### src/rtl/bcd_seven_seg_scanner.sv
// ---------------------------------------------------------------------------
// bcd_seven_seg_scanner
//
// Purpose:
//   Drives a time-multiplexed, common-anode, nine-digit seven-segment display
//   from the nine BCD digits of the binary-to-BCD converter. A load strobe
//   captures the digits into shadow registers together with a leading-zero
//   blanking mask. From then on the digits are scanned one at a time, with a
//   dwell of PRESCALE clock cycles on each digit.
//
// Parameters:
//   PRESCALE      clock cycles per digit slot (>= 2)
//   CNT_W         prescale counter width (2**CNT_W >= PRESCALE)
//
// Ports:
//   Clk           system clock, rising edge
//   Reset         synchronous active-high reset, overrides load
//   load          one-cycle capture strobe for BCD0..BCD8
//   BCD0..BCD8    BCD digits, BCD0 least significant
//   an[8:0]       anode enables, active low, at most one low
//   seg[6:0]      segments {g,f,e,d,c,b,a}, active low
//   active        high while scanning
//   digit_strobe  one-cycle pulse after the edge that advances the digit
// ---------------------------------------------------------------------------
module bcd_seven_seg_scanner #(
    parameter int PRESCALE = 50000,
    parameter int CNT_W    = 16
) (
    input  logic       Clk,
    input  logic       Reset,
    input  logic       load,
    input  logic [3:0] BCD0,
    input  logic [3:0] BCD1,
    input  logic [3:0] BCD2,
    input  logic [3:0] BCD3,
    input  logic [3:0] BCD4,
    input  logic [3:0] BCD5,
    input  logic [3:0] BCD6,
    input  logic [3:0] BCD7,
    input  logic [3:0] BCD8,
    output logic [8:0] an,
    output logic [6:0] seg,
    output logic       active,
    output logic       digit_strobe
);

    typedef enum logic {
        IDLE = 1'b0,
        SCAN = 1'b1
    } state_t;

    state_t           state;
    state_t           next_state;

    logic [3:0]       bcd_in [9];
    logic [3:0]       shadow [9];
    logic [8:0]       blank;
    logic [8:0]       blank_next;
    logic [CNT_W-1:0] cnt;
    logic [3:0]       sel;
    logic             wrap;

    assign bcd_in[0] = BCD0;
    assign bcd_in[1] = BCD1;
    assign bcd_in[2] = BCD2;
    assign bcd_in[3] = BCD3;
    assign bcd_in[4] = BCD4;
    assign bcd_in[5] = BCD5;
    assign bcd_in[6] = BCD6;
    assign bcd_in[7] = BCD7;
    assign bcd_in[8] = BCD8;

    // Active-low segment patterns {g..a}; non-BCD codes show a dash.
    function automatic logic [6:0] decode(input logic [3:0] v);
        case (v)
            4'd0:    decode = 7'h40;
            4'd1:    decode = 7'h79;
            4'd2:    decode = 7'h24;
            4'd3:    decode = 7'h30;
            4'd4:    decode = 7'h19;
            4'd5:    decode = 7'h12;
            4'd6:    decode = 7'h02;
            4'd7:    decode = 7'h78;
            4'd8:    decode = 7'h00;
            4'd9:    decode = 7'h10;
            default: decode = 7'h3F;
        endcase
    endfunction

    // Leading-zero mask: walk down from the top digit; a digit is blanked
    // while nothing at or above it is nonzero. Digit 0 always stays lit.
    always_comb begin
        logic seen_nonzero;
        seen_nonzero = 1'b0;
        blank_next   = '0;
        for (int i = 8; i >= 1; i--) begin
            seen_nonzero  = seen_nonzero | (bcd_in[i] != 4'd0);
            blank_next[i] = ~seen_nonzero;
        end
    end

    assign wrap = (state == SCAN) && (cnt == CNT_W'(PRESCALE - 1));

    // State register.
    always_ff @(posedge Clk) begin
        if (Reset) begin
            state <= IDLE;
        end else begin
            state <= next_state;
        end
    end

    // Next-state logic: a load leaves IDLE; SCAN only ends on reset.
    always_comb begin
        next_state = state;
        if (state == IDLE && load) begin
            next_state = SCAN;
        end
    end

    // Moore output.
    always_comb begin
        active = (state == SCAN);
    end

    // Capture path. A load in SCAN replaces the data without touching the
    // scan position, so the display cadence continues uninterrupted.
    always_ff @(posedge Clk) begin
        if (Reset) begin
            for (int i = 0; i < 9; i++) begin
                shadow[i] <= 4'd0;
            end
            blank <= '0;
        end else if (load) begin
            for (int i = 0; i < 9; i++) begin
                shadow[i] <= bcd_in[i];
            end
            blank <= blank_next;
        end
    end

    // Dwell counter and digit select. Both sit at zero outside SCAN, so the
    // scan always starts on digit 0 with a full dwell.
    always_ff @(posedge Clk) begin
        if (Reset) begin
            cnt          <= '0;
            sel          <= 4'd0;
            digit_strobe <= 1'b0;
        end else if (state == SCAN) begin
            digit_strobe <= wrap;
            if (wrap) begin
                cnt <= '0;
                sel <= (sel == 4'd8) ? 4'd0 : sel + 4'd1;
            end else begin
                cnt <= cnt + 1'b1;
            end
        end else begin
            cnt          <= '0;
            sel          <= 4'd0;
            digit_strobe <= 1'b0;
        end
    end

    // Registered display drive. Computing an and seg together from the
    // current select and shadow gives a single glitch-free update per edge.
    always_ff @(posedge Clk) begin
        if (Reset) begin
            an  <= 9'h1FF;
            seg <= 7'h7F;
        end else if (state == SCAN && !blank[sel]) begin
            an  <= ~(9'b1 << sel);
            seg <= decode(shadow[sel]);
        end else begin
            an  <= 9'h1FF;
            seg <= 7'h7F;
        end
    end

endmodule

### config.mk
export PLATFORM = asap7
export DESIGN_NAME = bcd_seven_seg_scanner
export DESIGN_NICKNAME = d
export VERILOG_FILES = /design/src/rtl/bcd_seven_seg_scanner.sv
export SDC_FILE = /design/constraint.sdc
export NUM_CORES = 1
export LEC_CHECK = 0
export ABC_CLOCK_PERIOD_IN_PS = 330
export BUFFER_PORTS_ARGS = -buffer_cell BUFx2_ASAP7_75t_R
export CAP_MARGIN = 20
export CORE_MARGIN = 1
export CORE_UTILIZATION = 40
export CORNER = BC
export DETAILED_ROUTE_END_ITERATION = 7
export GPL_ROUTABILITY_DRIVEN = 1
export PLACE_DENSITY = 0.73
export REMOVE_ABC_BUFFERS = 1
export SLEW_MARGIN = 10
export SYNTH_ARGS = -nofsm -noshare
export SYNTH_HDL_FRONTEND = slang
export SYNTH_SLANG_ARGS = --single-unit
### constraint.sdc
# times in ps, capacitances in fF
create_clock -name Clk -period 330 [get_ports Clk]
set_clock_uncertainty 15 [all_clocks]
set_input_delay 16.5 -clock Clk [delete_from_list [all_inputs] [get_ports Clk]]
set_output_delay 16.5 -clock Clk [all_outputs]
set_load 1 [all_outputs]
### asap7_excerpts/config.mk
# From asap7/config.mk (excerpt)
# A value set with ?= is a default, which the design's own settings replace.
export DONT_USE_CELLS          = *x1p*_ASAP7* *xp*_ASAP7*
export DONT_USE_CELLS          += SDF* ICG*
export IO_PLACER_H             ?= M4
export IO_PLACER_V             ?= M5
export MIN_ROUTING_LAYER       ?= M2
export MIN_CLK_ROUTING_LAYER   ?= M4
export MAX_ROUTING_LAYER       ?= M7
### asap7_excerpts/tech.lef
# From asap7/lef/asap7_tech_1x_201209.lef (excerpt)
LAYER M2
  TYPE ROUTING ;
  DIRECTION HORIZONTAL ;
  WIDTH 0.018 ;
  PITCH 0.045 0.036 ;
END M2
LAYER M3
  TYPE ROUTING ;
  DIRECTION VERTICAL ;
  PITCH 0.036 ;
  WIDTH 0.018 ;
END M3
LAYER M4
  TYPE ROUTING ;
  DIRECTION HORIZONTAL ;
  PITCH 0.048 ;
  WIDTH 0.024 ;
END M4
LAYER M5
  TYPE ROUTING ;
  DIRECTION VERTICAL ;
  PITCH 0.048 ;
  WIDTH 0.024 ;
END M5
LAYER M6
  TYPE ROUTING ;
  DIRECTION HORIZONTAL ;
  PITCH 0.064 ;
  WIDTH 0.032 ;
END M6
LAYER M7
  TYPE ROUTING ;
  DIRECTION VERTICAL ;
  PITCH 0.064 ;
  WIDTH 0.032 ;
  TYPE ROUTING ;
  DIRECTION VERTICAL ;
END M7
# From asap7/lef/asap7sc7p5t_28_R_1x_220121a.lef (excerpt)
SITE asap7sc7p5t
  CLASS CORE ;
  SIZE 0.054 BY 0.270 ;
END asap7sc7p5t
### asap7_excerpts/setRC.tcl
# From asap7/setRC.tcl (excerpt)
# kohm/um and fF/um, for estimates until the routed wires are extracted.
set_layer_rc -layer M2 -resistance 4.62311E-02 -capacitance 1.84542E-01
set_layer_rc -layer M3 -resistance 3.63251E-02 -capacitance 1.53955E-01
set_layer_rc -layer M4 -resistance 2.03083E-02 -capacitance 1.89434E-01
set_layer_rc -layer M5 -resistance 1.93005E-02 -capacitance 1.71593E-01
set_layer_rc -layer M6 -resistance 1.18619E-02 -capacitance 1.76146E-01
set_layer_rc -layer M7 -resistance 1.25311E-02 -capacitance 1.47030E-01
set_wire_rc -signal -resistance 3.23151E-02 -capacitance 1.73323E-01
set_wire_rc -clock -resistance 5.13971E-02 -capacitance 1.44549E-01
### asap7_excerpts/cells.lib
/* Parts of the Liberty data used for synthesis and timing (excerpt, values as in the source). It
   holds, for a selection of cell families, the type with the most total area after synthesis of the
   first run. It also covers part of the worst setup path after synthesis of the first run. Delay
   tables are given for some arcs of that path, cut to the rows and columns near its slews and
   loads. The other tables are samples, cut to their first index points. All files have the units
   and conditions of the first. Other cells, attributes and tables are omitted. */
/* asap7/lib/NLDM/asap7sc7p5t_INVBUF_RVT_FF_nldm_220122.lib.gz */
library (asap7sc7p5t_INVBUF_RVT_FF_nldm_211120) {
  delay_model : table_lookup;
  capacitive_load_unit (1,ff);
  leakage_power_unit : "1pW";
  time_unit : "1ps";
  voltage_unit : "1V";
  input_threshold_pct_fall : 50;
  input_threshold_pct_rise : 50;
  nom_temperature : 0;
  nom_voltage : 0.77;
  output_threshold_pct_fall : 50;
  output_threshold_pct_rise : 50;
  slew_lower_threshold_pct_fall : 10;
  slew_lower_threshold_pct_rise : 10;
  slew_upper_threshold_pct_fall : 90;
  slew_upper_threshold_pct_rise : 90;
  operating_conditions (PVT_0P77V_0C) {
    process : 1;
    temperature : 0;
    voltage : 0.77;
  }
  cell (INVx1_ASAP7_75t_R) {
    area : 0.04374;
    leakage_power () {
      value : 32.6162;
    }
    pin (Y) {
      direction : output;
      function : "!A";
    }
    pin (A) {
      direction : input;
      capacitance : 0.683716;
    }
  }
}
/* asap7/lib/NLDM/asap7sc7p5t_OA_RVT_FF_nldm_211120.lib.gz */
library (asap7sc7p5t_OA_RVT_FF_nldm_211120) {
  power_lut_template (power_template_7x7_x1) {
    variable_1 : input_transition_time;
    variable_2 : total_output_net_capacitance;
  }
  cell (OA211x2_ASAP7_75t_R) {
    area : 0.11664;
    leakage_power () {
      value : 109.87;
    }
    pin (Y) {
      direction : output;
      function : "(A1 * B * C) + (A2 * B * C)";
      internal_power () {
        related_pin : "C";
        when : "(!A1 * A2 * B)";
        rise_power (power_template_7x7_x1) {
          index_1 ("5, 10, 20");
          index_2 ("1.44, 2.88");
          values ( \
            "0.241871, 0.248194", \
            "0.239628, 0.245737", \
            "0.236844, 0.242005" \
          );
        }
      }
    }
    pin (A1) {
      direction : input;
      capacitance : 0.541166;
    }
    pin (A2) {
      direction : input;
      capacitance : 0.570419;
    }
    pin (B) {
      direction : input;
      capacitance : 0.437017;
    }
    pin (C) {
      direction : input;
      capacitance : 0.447261;
    }
  }
}
/* asap7/lib/NLDM/asap7sc7p5t_SIMPLE_RVT_FF_nldm_211120.lib.gz */
library (asap7sc7p5t_SIMPLE_RVT_FF_nldm_250407) {
  lu_table_template (delay_template_7x7) {
    variable_1 : input_net_transition;
    variable_2 : total_output_net_capacitance;
  }
  cell (AND2x2_ASAP7_75t_R) {
    area : 0.08748;
    pin (Y) {
      direction : output;
      function : "(A * B)";
      timing () {
        related_pin : "B";
        timing_sense : positive_unate;
        timing_type : combinational;
        cell_rise (delay_template_7x7) {
          index_1 ("5, 10");
          index_2 ("1.44, 2.88, 5.76");
          values ( \
            "14.5526, 17.064, 21.3821", \
            "16.0074, 18.5079, 22.8394" \
          );
        }
      }
    }
    pin (A) {
      direction : input;
      capacitance : 0.565527;
    }
    pin (B) {
      direction : input;
      capacitance : 0.577011;
    }
  }
  cell (NAND2x1_ASAP7_75t_R) {
    area : 0.08748;
    cell_leakage_power : 73.0228;
    leakage_power () {
      value : 73.0228;
    }
    pin (Y) {
      direction : output;
      function : "(!A) + (!B)";
    }
    pin (A) {
      direction : input;
      capacitance : 1.07898;
    }
    pin (B) {
      direction : input;
      capacitance : 1.08055;
    }
  }
  cell (NOR2x1_ASAP7_75t_R) {
    area : 0.08748;
    pin (Y) {
      direction : output;
      function : "(!A * !B)";
      timing () {
        related_pin : "B";
        timing_sense : negative_unate;
        timing_type : combinational;
        cell_rise (delay_template_7x7) {
          index_1 ("10, 20, 40, 80");
          index_2 ("1.44, 2.88");
          values ( \
            "9.4301, 13.2457", \
            "11.9025, 16.3684", \
            "15.1058, 20.9371", \
            "19.3293, 27.0275" \
          );
        }
      }
    }
    pin (A) {
      direction : input;
      capacitance : 1.08944;
    }
    pin (B) {
      direction : input;
      capacitance : 1.10419;
    }
  }
  cell (OR4x1_ASAP7_75t_R) {
    area : 0.10206;
    pin (Y) {
      direction : output;
      function : "(A) + (B) + (C) + (D)";
      timing () {
        related_pin : "D";
        timing_sense : positive_unate;
        timing_type : combinational;
        cell_fall (delay_template_7x7) {
          index_1 ("20, 40");
          index_2 ("1.44, 2.88, 5.76");
          values ( \
            "30.6621, 35.3639, 43.2724", \
            "33.0999, 37.8695, 45.8455" \
          );
        }
      }
    }
    pin (A) {
      direction : input;
      capacitance : 0.65693;
    }
    pin (B) {
      direction : input;
      capacitance : 0.613645;
    }
    pin (C) {
      direction : input;
      capacitance : 0.612334;
    }
    pin (D) {
      direction : input;
      capacitance : 0.630443;
    }
  }
  cell (OR5x1_ASAP7_75t_R) {
    area : 0.11664;
    pin (Y) {
      direction : output;
      function : "(A) + (B) + (C) + (D) + (E)";
      timing () {
        related_pin : "E";
        timing_sense : positive_unate;
        timing_type : combinational;
        cell_fall (delay_template_7x7) {
          index_1 ("20, 40");
          index_2 ("1.44, 2.88, 5.76, 11.52");
          values ( \
            "36.968, 42.1233, 50.6051, 65.3382", \
            "39.3605, 44.5211, 53.0345, 67.7755" \
          );
        }
      }
    }
    pin (A) {
      direction : input;
      capacitance : 0.56734;
    }
    pin (B) {
      direction : input;
      capacitance : 0.522478;
    }
    pin (C) {
      direction : input;
      capacitance : 0.520474;
    }
    pin (D) {
      direction : input;
      capacitance : 0.52088;
    }
    pin (E) {
      direction : input;
      capacitance : 0.561649;
    }
  }
  cell (XNOR2x2_ASAP7_75t_R) {
    area : 0.16038;
    pin (Y) {
      direction : output;
      function : "(A * B) + (!A * !B)";
      timing () {
        related_pin : "B";
        timing_sense : non_unate;
        timing_type : combinational;
        cell_rise (delay_template_7x7) {
          index_1 ("5, 10, 20");
          index_2 ("1.44, 2.88");
          values ( \
            "20.2804, 22.5535", \
            "21.748, 24.0141", \
            "24.3823, 26.647" \
          );
        }
      }
    }
    pin (A) {
      direction : input;
      capacitance : 1.08224;
    }
    pin (B) {
      direction : input;
      capacitance : 1.01434;
    }
  }
}
/* asap7/lib/NLDM/asap7sc7p5t_SEQ_RVT_FF_nldm_220123.lib */
library (asap7sc7p5t_SEQ_RVT_FF_nldm_220123) {
  lu_table_template (delay_template_7x7) {
    variable_1 : input_net_transition;
    variable_2 : total_output_net_capacitance;
  }
  power_lut_template (passive_power_template_7x1) {
    variable_1 : input_transition_time;
  }
  cell (DFFHQNx1_ASAP7_75t_R) {
    area : 0.2916;
    leakage_power () {
      value : 150.698;
    }
    pin (QN) {
      direction : output;
      function : "IQN";
      timing () {
        related_pin : "CLK";
        timing_sense : non_unate;
        timing_type : rising_edge;
        cell_fall (delay_template_7x7) {
          index_1 ("5, 10");
          index_2 ("2.88, 5.76");
          values ( \
            "41.5655, 50.4255", \
            "43.095, 51.954" \
          );
        }
      }
    }
    pin (CLK) {
      direction : input;
      capacitance : 0.52201;
      internal_power () {
        when : "(!D * !QN)";
        fall_power (passive_power_template_7x1) {
          index_1 ("5, 10, 20");
          values ( \
            "0.729938, 0.724046, 0.718802" \
          );
        }
      }
    }
    pin (D) {
      direction : input;
      capacitance : 0.62135;
    }
    ff (IQN,IQNN) {
      clocked_on : "CLK";
      next_state : "!D";
    }
  }
}
**After elaboration in Yosys (flattened, before gate mapping)**

Memory sizes are Yosys's and may differ from the RTL's. A register that Yosys moved wholly into a read port is not among the register bits.
Cells that the tools add are included.

- $add $sub $neg: 2
- Multipliers: 0
- Divide/modulo/power cells: 0
- Magnitude comparators: 1
- Equality and inequality tests: 2
- Shifts and indexed selects: 1
- Muxes and demuxes: 19
- Bitwise operators: 27
- Reduce and logical (&&, ||, !) cells: 15

Operator list:

| cell | number |
|---|---|
| 4-bit two-way mux | 12 |
| 4-bit nonzero test | 8 |
| 16-bit by 1-bit adder with 16-bit output, second input constant | 1 |
| 16-bit equality test, second input constant | 1 |
| 1-bit OR | 16 |
| 1-bit inverter | 10 |
| 9-bit inverter | 1 |
| 1-bit by 4-bit << shifter with 9-bit output, first input constant | 1 |
| 1-bit two-way mux | 6 |
| 4-bit by 5-bit < comparator with 1-bit output, second input constant | 1 |
| 4-bit by 1-bit adder with 4-bit output, second input constant | 1 |
| 1-bit binary-select mux with 4-bit select | 1 |
| 4-bit equality test, second input constant | 1 |
| 2-bit OR reduction | 2 |
| 1-bit logical AND | 3 |
| 3-bit OR reduction | 1 |
| 1-bit logical NOT | 1 |

- Register bits: 39
- Bits in latches: 0
- RAM bits: 36
- Memory bits (read-only): 112
- Bits of input ports: 39
- Output and inout bits: 18
- Logic and storage cells: 75
- Memories kept: 2

Memories:

| memory | words | bits a word | rd ports | clocked after memory_dff | write ports | RTL line | text |
|---|---|---|---|---|---|---|---|
| (name not given) | 16 | 7 | 1 | 1 | 0 | 75 | `case (v)` |
| shadow | 9 | 4 | 1 | 1 | 9 | 56 | `logic [3:0] shadow [9];` |

**Logic depth before layout (Yosys ltp)**

Gate-level depths: netlist of the first run.

- Depth in word-level cells: 9
- Gate-level depth with buffers: 10
- Depth with buffers taken out: 7

**Worst setup path after synthesis of the first run**

Ideal clock, no wire load.

- Path type: flip-flop to flip-flop
- Start: register cnt[0]
- End: register cnt[15]
- Setup time: 15.0 ps
- Data arrival time: 250.9 ps
- Required time: 300.0 ps
- Slack: 49.1 ps
- Stages on the path, launching flop included: 8
- Buffers on the path: 0
- Clock period less this slack: 280.9 ps
- Path through: DFFHQNx1 -> OR4x1 -> OR5x1 -> OR4x1 -> OR4x1 -> NOR2x1 -> XNOR2x2 -> AND2x2

- Cells in the longest elaborated chain, start to end: 3
- Elaborated cells on any way between the ends: 4
- Those cells by class: add/sub: 1; eq/ne: 1; reduce/logical: 2

RTL lines:

| what | RTL line | text |
|---|---|---|
| from (decl) | 59 | `logic [CNT_W-1:0] cnt;` |
| from (signal assigned) | 155 | `cnt <= cnt + 1'b1;` |
| parallel branches: the longest is 3 deep, another holds 16-bit by 1-bit adder with 16-bit output | -- |  |

Several ways; the timed one is not identified.
A chain may end at the register's enable or synchronous reset.

**Worst setup path after layout of the first run**

Ends and elaborated chain as after synthesis.

**Use of the excerpt's cells after synthesis of the first run**

Instances and area:

| cell type | number | area of all instances (um^2) |
|---|---|---|
| DFFHQNx1 | 86 | 25.078 |
| OA211x2 | 46 | 5.365 |
| NAND2x1 | 61 | 5.336 |
| INVx1 | 53 | 2.318 |
| OR4x1 | 15 | 1.531 |
| AND2x2 | 16 | 1.400 |
| NOR2x1 | 7 | 0.612 |
| XNOR2x2 | 3 | 0.481 |
| OR5x1 | 3 | 0.350 |
| types not in the excerpt (16) | 129 | 12.189 |
| total | 419 | 54.660 |

**Worst setup path after synthesis of the first run, arc by arc**

Ideal clock, no wire load.

- Path type: flip-flop to flip-flop
- Launch clock arrival: 0.0 ps

Arc by arc:

| cell type | pins | edges | slew at the input (ps) | output load (fF) | cell delay (ps) |
|---|---|---|---|---|---|
| DFFHQNx1 | CLK -> QN | rise -> fall | 0.0 | 4.18 | 44.0 |
| OR4x1 | A -> Y | fall -> fall | 30.8 | 4.46 | 40.1 |
| OR5x1 | E -> Y | fall -> fall | 28.4 | 3.53 | 45.0 |
| OR4x1 | D -> Y | fall -> fall | 25.8 | 3.53 | 37.9 |
| OR4x1 | D -> Y | fall -> fall | 24.0 | 2.79 | 35.6 |
| NOR2x1 | B -> Y | fall -> rise | 20.5 | 1.63 | 12.6 |
| XNOR2x2 | B -> Y | rise -> rise | 16.3 | 0.58 | 22.0 |
| AND2x2 | B -> Y | rise -> rise | 6.5 | 0.62 | 13.6 |

- Data arrival time: 250.9 ps
- Required time: 300.0 ps
- Slack: 49.1 ps

==> out/metrics.yaml, run 1 <==
status: "finished, final reports clean"
path_delay_family: "simple AND/OR/NAND/NOR gates"
wl_m4_um: 73
worstHoldStart: "load"
tritoncts: "done"
synth_comb_area_leader: "simple AND/OR/NAND/NOR gates"
crit_required_ps: 355
synth_compound_gate_area_share_pct: 19.61
worstSkewPairLatency_ps: 48
hold_depth: 4
final-hold-violation-count: 0
slew_viol_final: 0
critPathCaptureType: "flop"
gr-usage-all-layers_pct: 6.738
finalSetupViolCount: 0
grtUsagem2_pct: 14.59
slowest_delay_ps: 51
ys_seq_area_share_pct: 45.88
final_antenna_net_count: 0
pwr_density_cell_nw_per_um2: 11340
fp.dieH_um: 13.69
r2r_start: "cnt[0]$_SDFF_PP0_"
first_iter_violations: 114
slowest_stage: "DFFHQNx1"
hpwl_um: 686.9
ioPinCount: 57
wl_per_cell_um: 1.542
hold_slack_ps: 2.288
grt.busiest_layer: "M2"
drtPass1Iterations: 2
leakage_uw: 0.04494
drt-m2-wl_um: 422
arrival_ps: 318
grt_overflow: 0
place_ws_ps: 38.58
stdcell_count: 686
drcViolationCount: 0
cts_resized: 0
p_sw_uw: 191.2
cp.depth: 7
pwr-share-seq_pct: 51.4
relSlewSlack_pct: 38.90
ctsHtreeMaxLevel: 3
synth-simple-area-share_pct: 26.30
cp-startpoint: "cnt[0]$_SDFF_PP0_"
wl_um: 1058
numPlacedInstances: 542
vias: 4315
numCtsBuffers: 9
clk_pin_slew_ps: 19
synth.distinct_cells: 25
start_util_pct: 41.52
die_x_um: 13.69
cts_setup_buffers: 0
use_m3_pct: 13.57
fin_crit_ps: 292.6
clock_power_share_pct: 34.2
fin_ws_ps: 37.36
tns_ps: 0
r2r_cells: 7
finalNetCount: 637
finalCritPeriodShare_pct: 88.68
cp_cell_sequence: "OR4x1 > OR5x1 > OR4x1 > OR4x1 > NOR2x1 > XNOR2x2 > AND2x2"
cell_internal_pwr_uw: 618.5
gp_congestion: 0.5397
cts_buffer_depth: 2
dr_wl_m3_um: 524
synthAdderAreaFrac_pct: 0
hp-class: "in2reg"
p_sw_share_pct: 23.61
netlist_area_um2: 54.66
final_util_pct: 54.22
cts_root_buf: "BUFx4"
area_growth_pct: 30.60
cp_num_buf_inv: 0
cts_num_sinks: 86
grt_pass1_wl_um: 1699
synth-xor-area-share_pct: 1.174
grt_max_degree: 72
combPwrFrac_pct: 14.5
die_area_um2: 187.4
maxCapViolations: 0
clock.fmax_ghz: 3.417
fp.coreArea_um2: 131.7
grt_pass1_vias: 4072
rsz0062_at_grt: "false"
tightest_slew_ps: 195.5
avgViaCountPerCell: 6.290
critical_path_class: "reg2reg"
crit_path_start_kind: "flop"
critPathMostFrequentCell: "OR4x1"
use_m4_pct: 2.038
synthCells: 419
syn_area_per_cell_um2: 0.1305
num_rows: 42
max-vdd-ir-drop_mv: 3.986
drive_above_1_share_pct: 47.51
ys_warn_count: 8
port_buffers: 56
ys_ff_latch: 86
path_max_fanout: 6
antenna_cells_inserted: 0
flip-flops by register name (all words and copies together), names as in the netlist, named ones only:
register and flops:
active 1, blank 8, an 9, sel 4, shadow 36, cnt 16, seg 7, digit_strobe 1
cells by family after synthesis:
| group | Yosys count |
|---|---|
| buffers and inverters | 74 |
| xor gates and xnor gates | 4 |
| and+or+nand+nor | 160 |
| DFF | 86 |
| AOI/OAI and AO/OA | 95 |
layout by cell type, fill, tap and decap left out, drive strengths merged, types with 4 or more instances in the layout:
cell type,n
BUF,203
INV,54
AOI22,4
OR2,9
OR4,15
NAND2,61
OA211,46
OA21,4
AND3,18
AO21,21
OAI21,9
DFFHQN,86
NOR2,7
AND2,16
OR3,28
power groups by stage:
stage,sequential (uW),clock (uW),combinational [uW]
2_1_floorplan,429,0,64.2
3_3_place_gp,430,0,81.4
3_5_place_dp,430,0,82.3
4_1_cts,416,278,111
5_1_grt,416,289,122
6_report,416,277,117
repair_timing:
action | in CTS | in global routing
hold buffers | 112 | 17
endpoints found under the hold margin | 53 | 16
endpoints found under the setup margin | 0 | 0
path summary, 6_finish.rpt:
| path | slack [ps] | end |
|---|---|---|
| worst max-delay path | 37 | cnt[15]$_SDFF_PP0_ |
| worst min-delay path | 2 | blank[2]$_SDFFE_PP0P_ |
| worst max register to register | 37 | cnt[15]$_SDFF_PP0_ |
| worst min register to register | 20 | blank[6]$_SDFFE_PP0P_ |
area by class of cell:
type | instances | area, um^2
inverter | 53 | 2.333
fill | 628 | 60.27
clock buffer | 14 | 1.852
timing repair buffer | 189 | 13.84
sequential | 86 | 25.08
tap | 84 | 2.449
clock inverter | 1 | 0.1021
multi-input combinational | 259 | 25.73
per-stage QoR:
stage | area, um^2 | power (uW)
after floorplan | 53.13 | 493.3
after global placement | 60.03 | 511.7
after detailed placement | 60.03 | 512.6
after CTS | 70.14 | 805.7
after global routing | 71.38 | 826.8
final | 71.38 | 809.7
worst min-delay path: stages:
cell and delay (ps):
BUFx2 10, BUFx2 14, OR2x2 25, OAI21x1 9
per-layer routing:
layer / up-vias / share of wire (%)
M5: 0 / 3.6
M1: 1791 / -
M3: 202 / 50
M6: 0 / 0
M7: - / 0
M4: 34 / 6.9
M2: 2288 / 40
cell usage after synthesis, drive strengths merged:
| library cell | instances | area, um^2 |
|---|---|---|
| OR5 | 3 | 0.3499 |
| OA21 | 4 | 0.4082 |
| AOI22 | 4 | 0.5832 |
| BUF | 21 | 1.531 |
| OA211 | 46 | 5.365 |
| AO22 | 1 | 0.1312 |
| AND4 | 3 | 0.3062 |
| OR2 | 9 | 0.7873 |
| DFFHQN | 86 | 25.08 |
| OAI22 | 3 | 0.4374 |
| NOR2 | 7 | 0.6124 |
| AOI221 | 1 | 0.2041 |
| AND3 | 18 | 1.575 |
| OAI21 | 9 | 1.050 |
| OR3 | 28 | 2.479 |
| NAND2 | 61 | 5.336 |
| XNOR2 | 3 | 0.4811 |
| AO32 | 3 | 0.3499 |
| XOR2 | 1 | 0.1604 |
| OR4 | 15 | 1.531 |
| INV | 53 | 2.318 |
| AND2 | 16 | 1.400 |
| AOI21 | 3 | 0.3499 |
| AO21 | 21 | 1.837 |
No activity file was read; power rests on OpenSTA's default activity.
==> run 2, diff against run 1 <==
- ABC_CLOCK_PERIOD_IN_PS: 330 -> 290
- CTS_CLUSTER_SIZE: not set -> 30
- clock period: 330 -> 290 ps (I/O delays scaled with it)
==> out/metrics.yaml, run 2 (synthesis gave the netlist of run 1 again) <==
drt-m2-wl_um: 428  # +1.4%
area_growth_pct: 31.56
cts_root_buf: "BUFx4"
port_buffers: 56  # unchanged
num_rows: 42  # unchanged
stdcell_count: 690  # +0.58%
clk_pin_slew_ps: 21  # +2 ps
rsz0062_at_grt: "false"
cp-startpoint: "cnt[1]$_SDFF_PP0_"
leakage_uw: 0.04557  # +1.4%
grt_max_degree: 72  # unchanged
grt_pass1_wl_um: 1718  # +1.1%
final_common_cell: "BUFx2"
final_util_pct: 54.62  # +0.40 points
ioPinCount: 57  # unchanged
ctsHtreeMaxLevel: 3  # unchanged
slew_viol_final: 0  # unchanged
fillers: 625  # -0.48%
relSlewSlack_pct: 50.66  # +12 points
clock.fmax_ghz: 3.774  # +10%
cts_num_sinks: 86  # unchanged
wl_per_cell_um: 1.530  # -0.77%
r2r_start: "cnt[1]$_SDFF_PP0_"
crit_path_start_kind: "flop"
placed_cell_area_um2: 60.29  # +0.44%
numCtsBuffers: 9  # unchanged
finalNetCount: 640  # +0.47%
cts_resized: 0  # unchanged
avgViaCountPerCell: 6.199  # -1.5%
fp.coreArea_um2: 131.7  # unchanged
cts_setup_buffers: 0  # unchanged
wl_m4_um: 74  # +1.4%
status: "finished, final reports clean"
hp-class: "in2reg"
drive_above_1_share_pct: 47.85  # +0.35 points
tightest_slew_ps: 157.9  # -37.63 ps
grt_overflow: 0  # unchanged
finalCritPeriodShare_pct: 91.37  # +2.7 points
drcViolationCount: 0  # unchanged
worstHoldStart: "BCD8[3]"
critical_path_class: "reg2reg"
crit_end: "cnt[15]$_SDFF_PP0_"
worstSkewPairLatency_ps: 48  # about the same
r2r_cells: 7  # unchanged
die_x_um: 13.69  # unchanged
max-vdd-ir-drop_mv: 3.725  # -6.6%
start_util_pct: 41.52  # unchanged
ff2ff_setup_slack_ps: 25  # -12 ps
r2r_end: "cnt[15]$_SDFF_PP0_"
numPlacedInstances: 545  # +0.55%
path_max_fanout: 5  # -1
crit_required_ps: 315  # -40 ps
fp.dieH_um: 13.69  # unchanged
wl_um: 1056  # -0.19%
cts_buffer_depth: 2  # unchanged
final-hold-violation-count: 0  # unchanged
grt_pass1_vias: 3961  # -2.7%
gr-usage-all-layers_pct: 6.813  # +0.075 points
hpwl_um: 692.8  # +0.86%
die_area_um2: 187.4  # unchanged
regMostFlops: "shadow"
antenna_cells_inserted: 0  # unchanged
arrival_ps: 290  # -27 ps
vias: 4277  # -0.88%
critPathCaptureType: "flop"
pwr_density_cell_nw_per_um2: 13250  # +17%
layout_common_cells: "BUFx2, DFFHQNx1, NAND2x1"
final_antenna_net_count: 0  # unchanged
drtPass1Iterations: 4  # +2
finalSetupViolCount: 0  # unchanged
fin_crit_ps: 265.0  # -27.65 ps
finalInstanceArea_um2: 71.91  # +0.74%
maxCapViolations: 0  # unchanged
tritoncts: "done"
gp_congestion: 0.5363  # -0.63%
largest_reg_flops: 36  # unchanged
dr_wl_m3_um: 515  # -1.7%
top_regs: "shadow x36, cnt x16, an x9"
first_iter_violations: 108  # -5.3%
tns_ps: 0  # unchanged
==> run 2: cell count changes in the layout (fill, tap and decap cells not counted) <==
| cell | previous run | this run |
|---|---|---|
| INVx5 | 1 | 2 |
| BUFx3 | 4 | 7 |
| INVx3 | 0 | 1 |
| BUFx4f | 1 | 0 |
| INVx6 | 0 | 1 |
| BUFx12 | 1 | 2 |
| BUFx2 | 187 | 185 |
==> run 2: worst min-delay path by stage <==
stage                                 endpoint  slack [ps]  cells after the start
finish              shadow[8][3]$_SDFFCE_PN0P_           3                      5
global route        shadow[8][3]$_SDFFCE_PN0P_         0.7                      5
CTS                 shadow[8][1]$_SDFFCE_PN0P_         -29                      2
detailed placement  shadow[8][3]$_SDFFCE_PN0P_          20                      2
global placement    shadow[8][3]$_SDFFCE_PN0P_          19                      2
floorplan              digit_strobe$_SDFF_PP0_           4                      2
==> run 2: worst max-delay path, cell delays in order, from the launching register on <==
cell and delay (ps):
DFFHQNx1 48, OR4x1 31, OR5x1 36, OR4x1 38
OR4x1 37, NOR2x1 14, XNOR2x2 22, AND2x2 14
==> run 2: final cells by class <==
type | count | area [um^2] | share of cell area (%)
clock inverter | 4 | 0.3937 | 0.5474
timing repair buffer | 192 | 14.10 | 19.61
sequential | 86 | 25.08 | 34.87
tap | 84 | 2.449 | 3.406
multi-input combinational | 259 | 25.73 | 35.79
inverter | 53 | 2.333 | 3.244
clock buffer | 12 | 1.823 | 2.534
==> run 2: layer usage <==
| metal | global-route usage, % | up-vias | share of wire, % |
|---|---|---|---|
| M2 | 15.01 | 2240 | 41 |
| M6 | 0 | 0 | 0 |
| M4 | 1.893 | 37 | 7.0 |
| M3 | 13.54 | 202 | 49 |
| M5 | 2.819 | 0 | 3.5 |
| M7 | 0 | - | 0 |
| M1 | - | 1798 | - |
==> run 2: repair_timing <==
action	4_1_cts	5_1_grt
endpoints found under the setup margin	0	0
hold endpoints to repair	59	19
hold buffers	113	16
==> run 2: per-stage QoR <==
stage | hold WS (ps) | setup WS [ps] | total power (uW)
finish | 2.597 | 25.01 | 953.0
global route | 0.6860 | 20.07 | 972.4
floorplan | 3.546 | -103.0 | 561.3
global placement | 19.26 | 25.28 | 582.9
detailed placement | 19.64 | 20.52 | 583.9
CTS | -29.15 | 26.03 | 947.4
==> run 2: where the power goes <==
group          internal, uW  total, uW  switching (uW)
clock                   177        346             169
sequential              461        472            11.7
combinational          80.3        134            53.9
total                   718        953             235
==> run 3, diff against run 2 <==
- CAP_MARGIN: 20 -> 10
- MAX_ROUTING_LAYER: not set -> M5
==> out/metrics.yaml, run 3 (synthesis gave the netlist of run 1 again) <==
status: "finished, final reports clean"
crit_path_start_kind: "flop"
regMostFlops: "shadow"
fin_crit_ps: 266.9  # +1.952 ps
cts_num_sinks: 86  # unchanged
cp-startpoint: "cnt[1]$_SDFF_PP0_"
area_growth_pct: 31.50  # about the same
r2r_end: "cnt[15]$_SDFF_PP0_"
wl_per_cell_um: 1.524  # -0.42%
pwr_density_cell_nw_per_um2: 13200  # -0.44%
worstSkewPairLatency_ps: 49  # about the same
gp_congestion: 0.5886  # +9.8%
first_iter_violations: 112  # +3.7%
wl_m4_um: 75  # +1.4%
leakage_uw: 0.04534  # -0.50%
hold_slack_ps: 2.676  # +0.07872 ps
tightest_slew_ps: 164.1  # +6.238 ps
cp_cell_sequence: "OR4x1 > OR5x1 > OR4x1 > OR4x1 > NOR2x1 > XNOR2x2 > AND2x2"
grt_max_degree: 72  # unchanged
critPathMostFrequentCell: "OR4x1"
port_buffers: 56  # unchanged
hold_depth: 5  # unchanged
critPathCaptureType: "flop"
cts_resized: 0  # unchanged
cts_root_buf: "BUFx4"
drive_above_1_share_pct: 47.60  # -0.26 points
slew_viol_final: 0  # unchanged
cp_num_buf_inv: 0  # unchanged
stdcell_count: 687  # -0.43%
tritoncts: "done"
ioPinCount: 57  # unchanged
grt_overflow: 0  # unchanged
dr_wl_m3_um: 512  # -0.58%
cts_buffer_depth: 2  # unchanged
hp-class: "in2reg"
critical_path_class: "reg2reg"
start_util_pct: 41.52  # unchanged
num_rows: 42  # unchanged
arrival_ps: 293  # +2 ps
finalNetCount: 637  # -0.47%
min_to: "shadow[8][3]$_SDFFCE_PN0P_"
die_x_um: 13.69  # unchanged
worstHoldStart: "BCD8[3]"
slowest_delay_ps: 49  # about the same
max-vdd-ir-drop_mv: 4.322  # +16%
grt_pass1_wl_um: 1756  # +2.2%
avgViaCountPerCell: 6.089  # -1.8%
final_common_cell: "BUFx2"
r2r_cells: 7  # unchanged
maxCapViolations: 0  # unchanged
ff2ff_setup_slack_ps: 23  # -2 ps
tns_ps: 0  # unchanged
r2r_start: "cnt[1]$_SDFF_PP0_"
top_regs: "shadow x36, cnt x16, an x9"
finalSetupViolCount: 0  # unchanged
hpwl_um: 696.9  # +0.59%
drtPass1Iterations: 4  # unchanged
rsz0062_at_grt: "false"
antenna_cells_inserted: 0  # unchanged
gr-usage-all-layers_pct: 9.001  # +2.2 points
clock.fmax_ghz: 3.746  # -0.73%
fp.dieH_um: 13.69  # unchanged
drt-m2-wl_um: 422  # -1.4%
final-hold-violation-count: 0  # unchanged
clk_pin_slew_ps: 21  # about the same
vias: 4183  # -2.2%
die_area_um2: 187.4  # unchanged
path_max_fanout: 5  # unchanged
relSlewSlack_pct: 48.71  # -1.9 points
ctsHtreeMaxLevel: 3  # unchanged
drcViolationCount: 0  # unchanged
path_delay_family: "simple AND/OR/NAND/NOR gates"
layout_common_cells: "BUFx2, DFFHQNx1, NAND2x1"
finalCritPeriodShare_pct: 92.05  # +0.67 points
largest_reg_flops: 36  # unchanged
wl_um: 1047  # -0.85%
numPlacedInstances: 545  # unchanged
crit_required_ps: 316  # about the same
slowest_stage: "DFFHQNx1"
numCtsBuffers: 9  # unchanged
fp.coreArea_um2: 131.7  # unchanged
grt_pass1_vias: 4041  # +2.0%
final_antenna_net_count: 0  # unchanged
## run 3: worst max path at each step
stage               slack, ps  depth (start not counted)               endpoint
floorplan                -103                          7  blank[1]$_SDFFE_PP0P_
global placement           25                          8  blank[1]$_SDFFE_PP0P_
detailed placement         21                          8  blank[1]$_SDFFE_PP0P_
CTS                        26                          7     cnt[15]$_SDFF_PP0_
global route               18                          7     cnt[15]$_SDFF_PP0_
finish                     23                          7     cnt[15]$_SDFF_PP0_
## run 3: report_power, final
| part | internal, uW | switching, uW | leakage, uW |
|---|---|---|---|
| clock network | 176 | 167 | 0.00189 |
| logic | 79.7 | 53.3 | 0.0301 |
| registers | 461 | 11.7 | 0.0134 |
| total | 717 | 232 | 0.0453 |
## run 3: layout make-up
| type | count | area [um^2] |
|---|---|---|
| Inverter | 53 | 2.333 |
| Clock inverter | 4 | 0.5832 |
| Fill cell | 610 | 59.78 |
| Sequential cell | 86 | 25.08 |
| Timing Repair Buffer | 189 | 13.88 |
| Clock buffer | 12 | 1.823 |
| Tap cell | 84 | 2.449 |
| Multi-Input combinational cell | 259 | 25.73 |
## run 3: what timing repair did
item                                   in CTS  in global routing
endpoints found under the hold margin      59                  7
setup buffers                               0                  0
hold buffers                              115                 11
## run 3: tightest hold or removal path, cell delays in order
cell and delay (ps):
BUFx2 11, BUFx2 13, BUFx2 13, OA21x2 16
BUFx2 12
## run 3: metrics by stage
step / setup slack (ps) / instance area [um^2] / util [%] / total power (uW)
3_5_place_dp: 20.64 / 60.29 / 45.79 / 583.6
4_1_cts: 25.51 / 71.08 / 53.99 / 947.0
6_report: 23.06 / 71.88 / 54.60 / 948.5
3_3_place_gp: 25.13 / 60.29 / 45.79 / 582.9
2_1_floorplan: -103.0 / 53.13 / - / 561.3
5_1_grt: 18.11 / 71.88 / 54.60 / 972.6
## run 3: layer usage
layer | part of all wire, % | GRT usage [%]
M2 | 40 | 15.24
M3 | 49 | 14.00
M4 | 7.2 | 1.726
M5 | 3.5 | 2.711
M6 | 0 | -
M7 | 0 | -
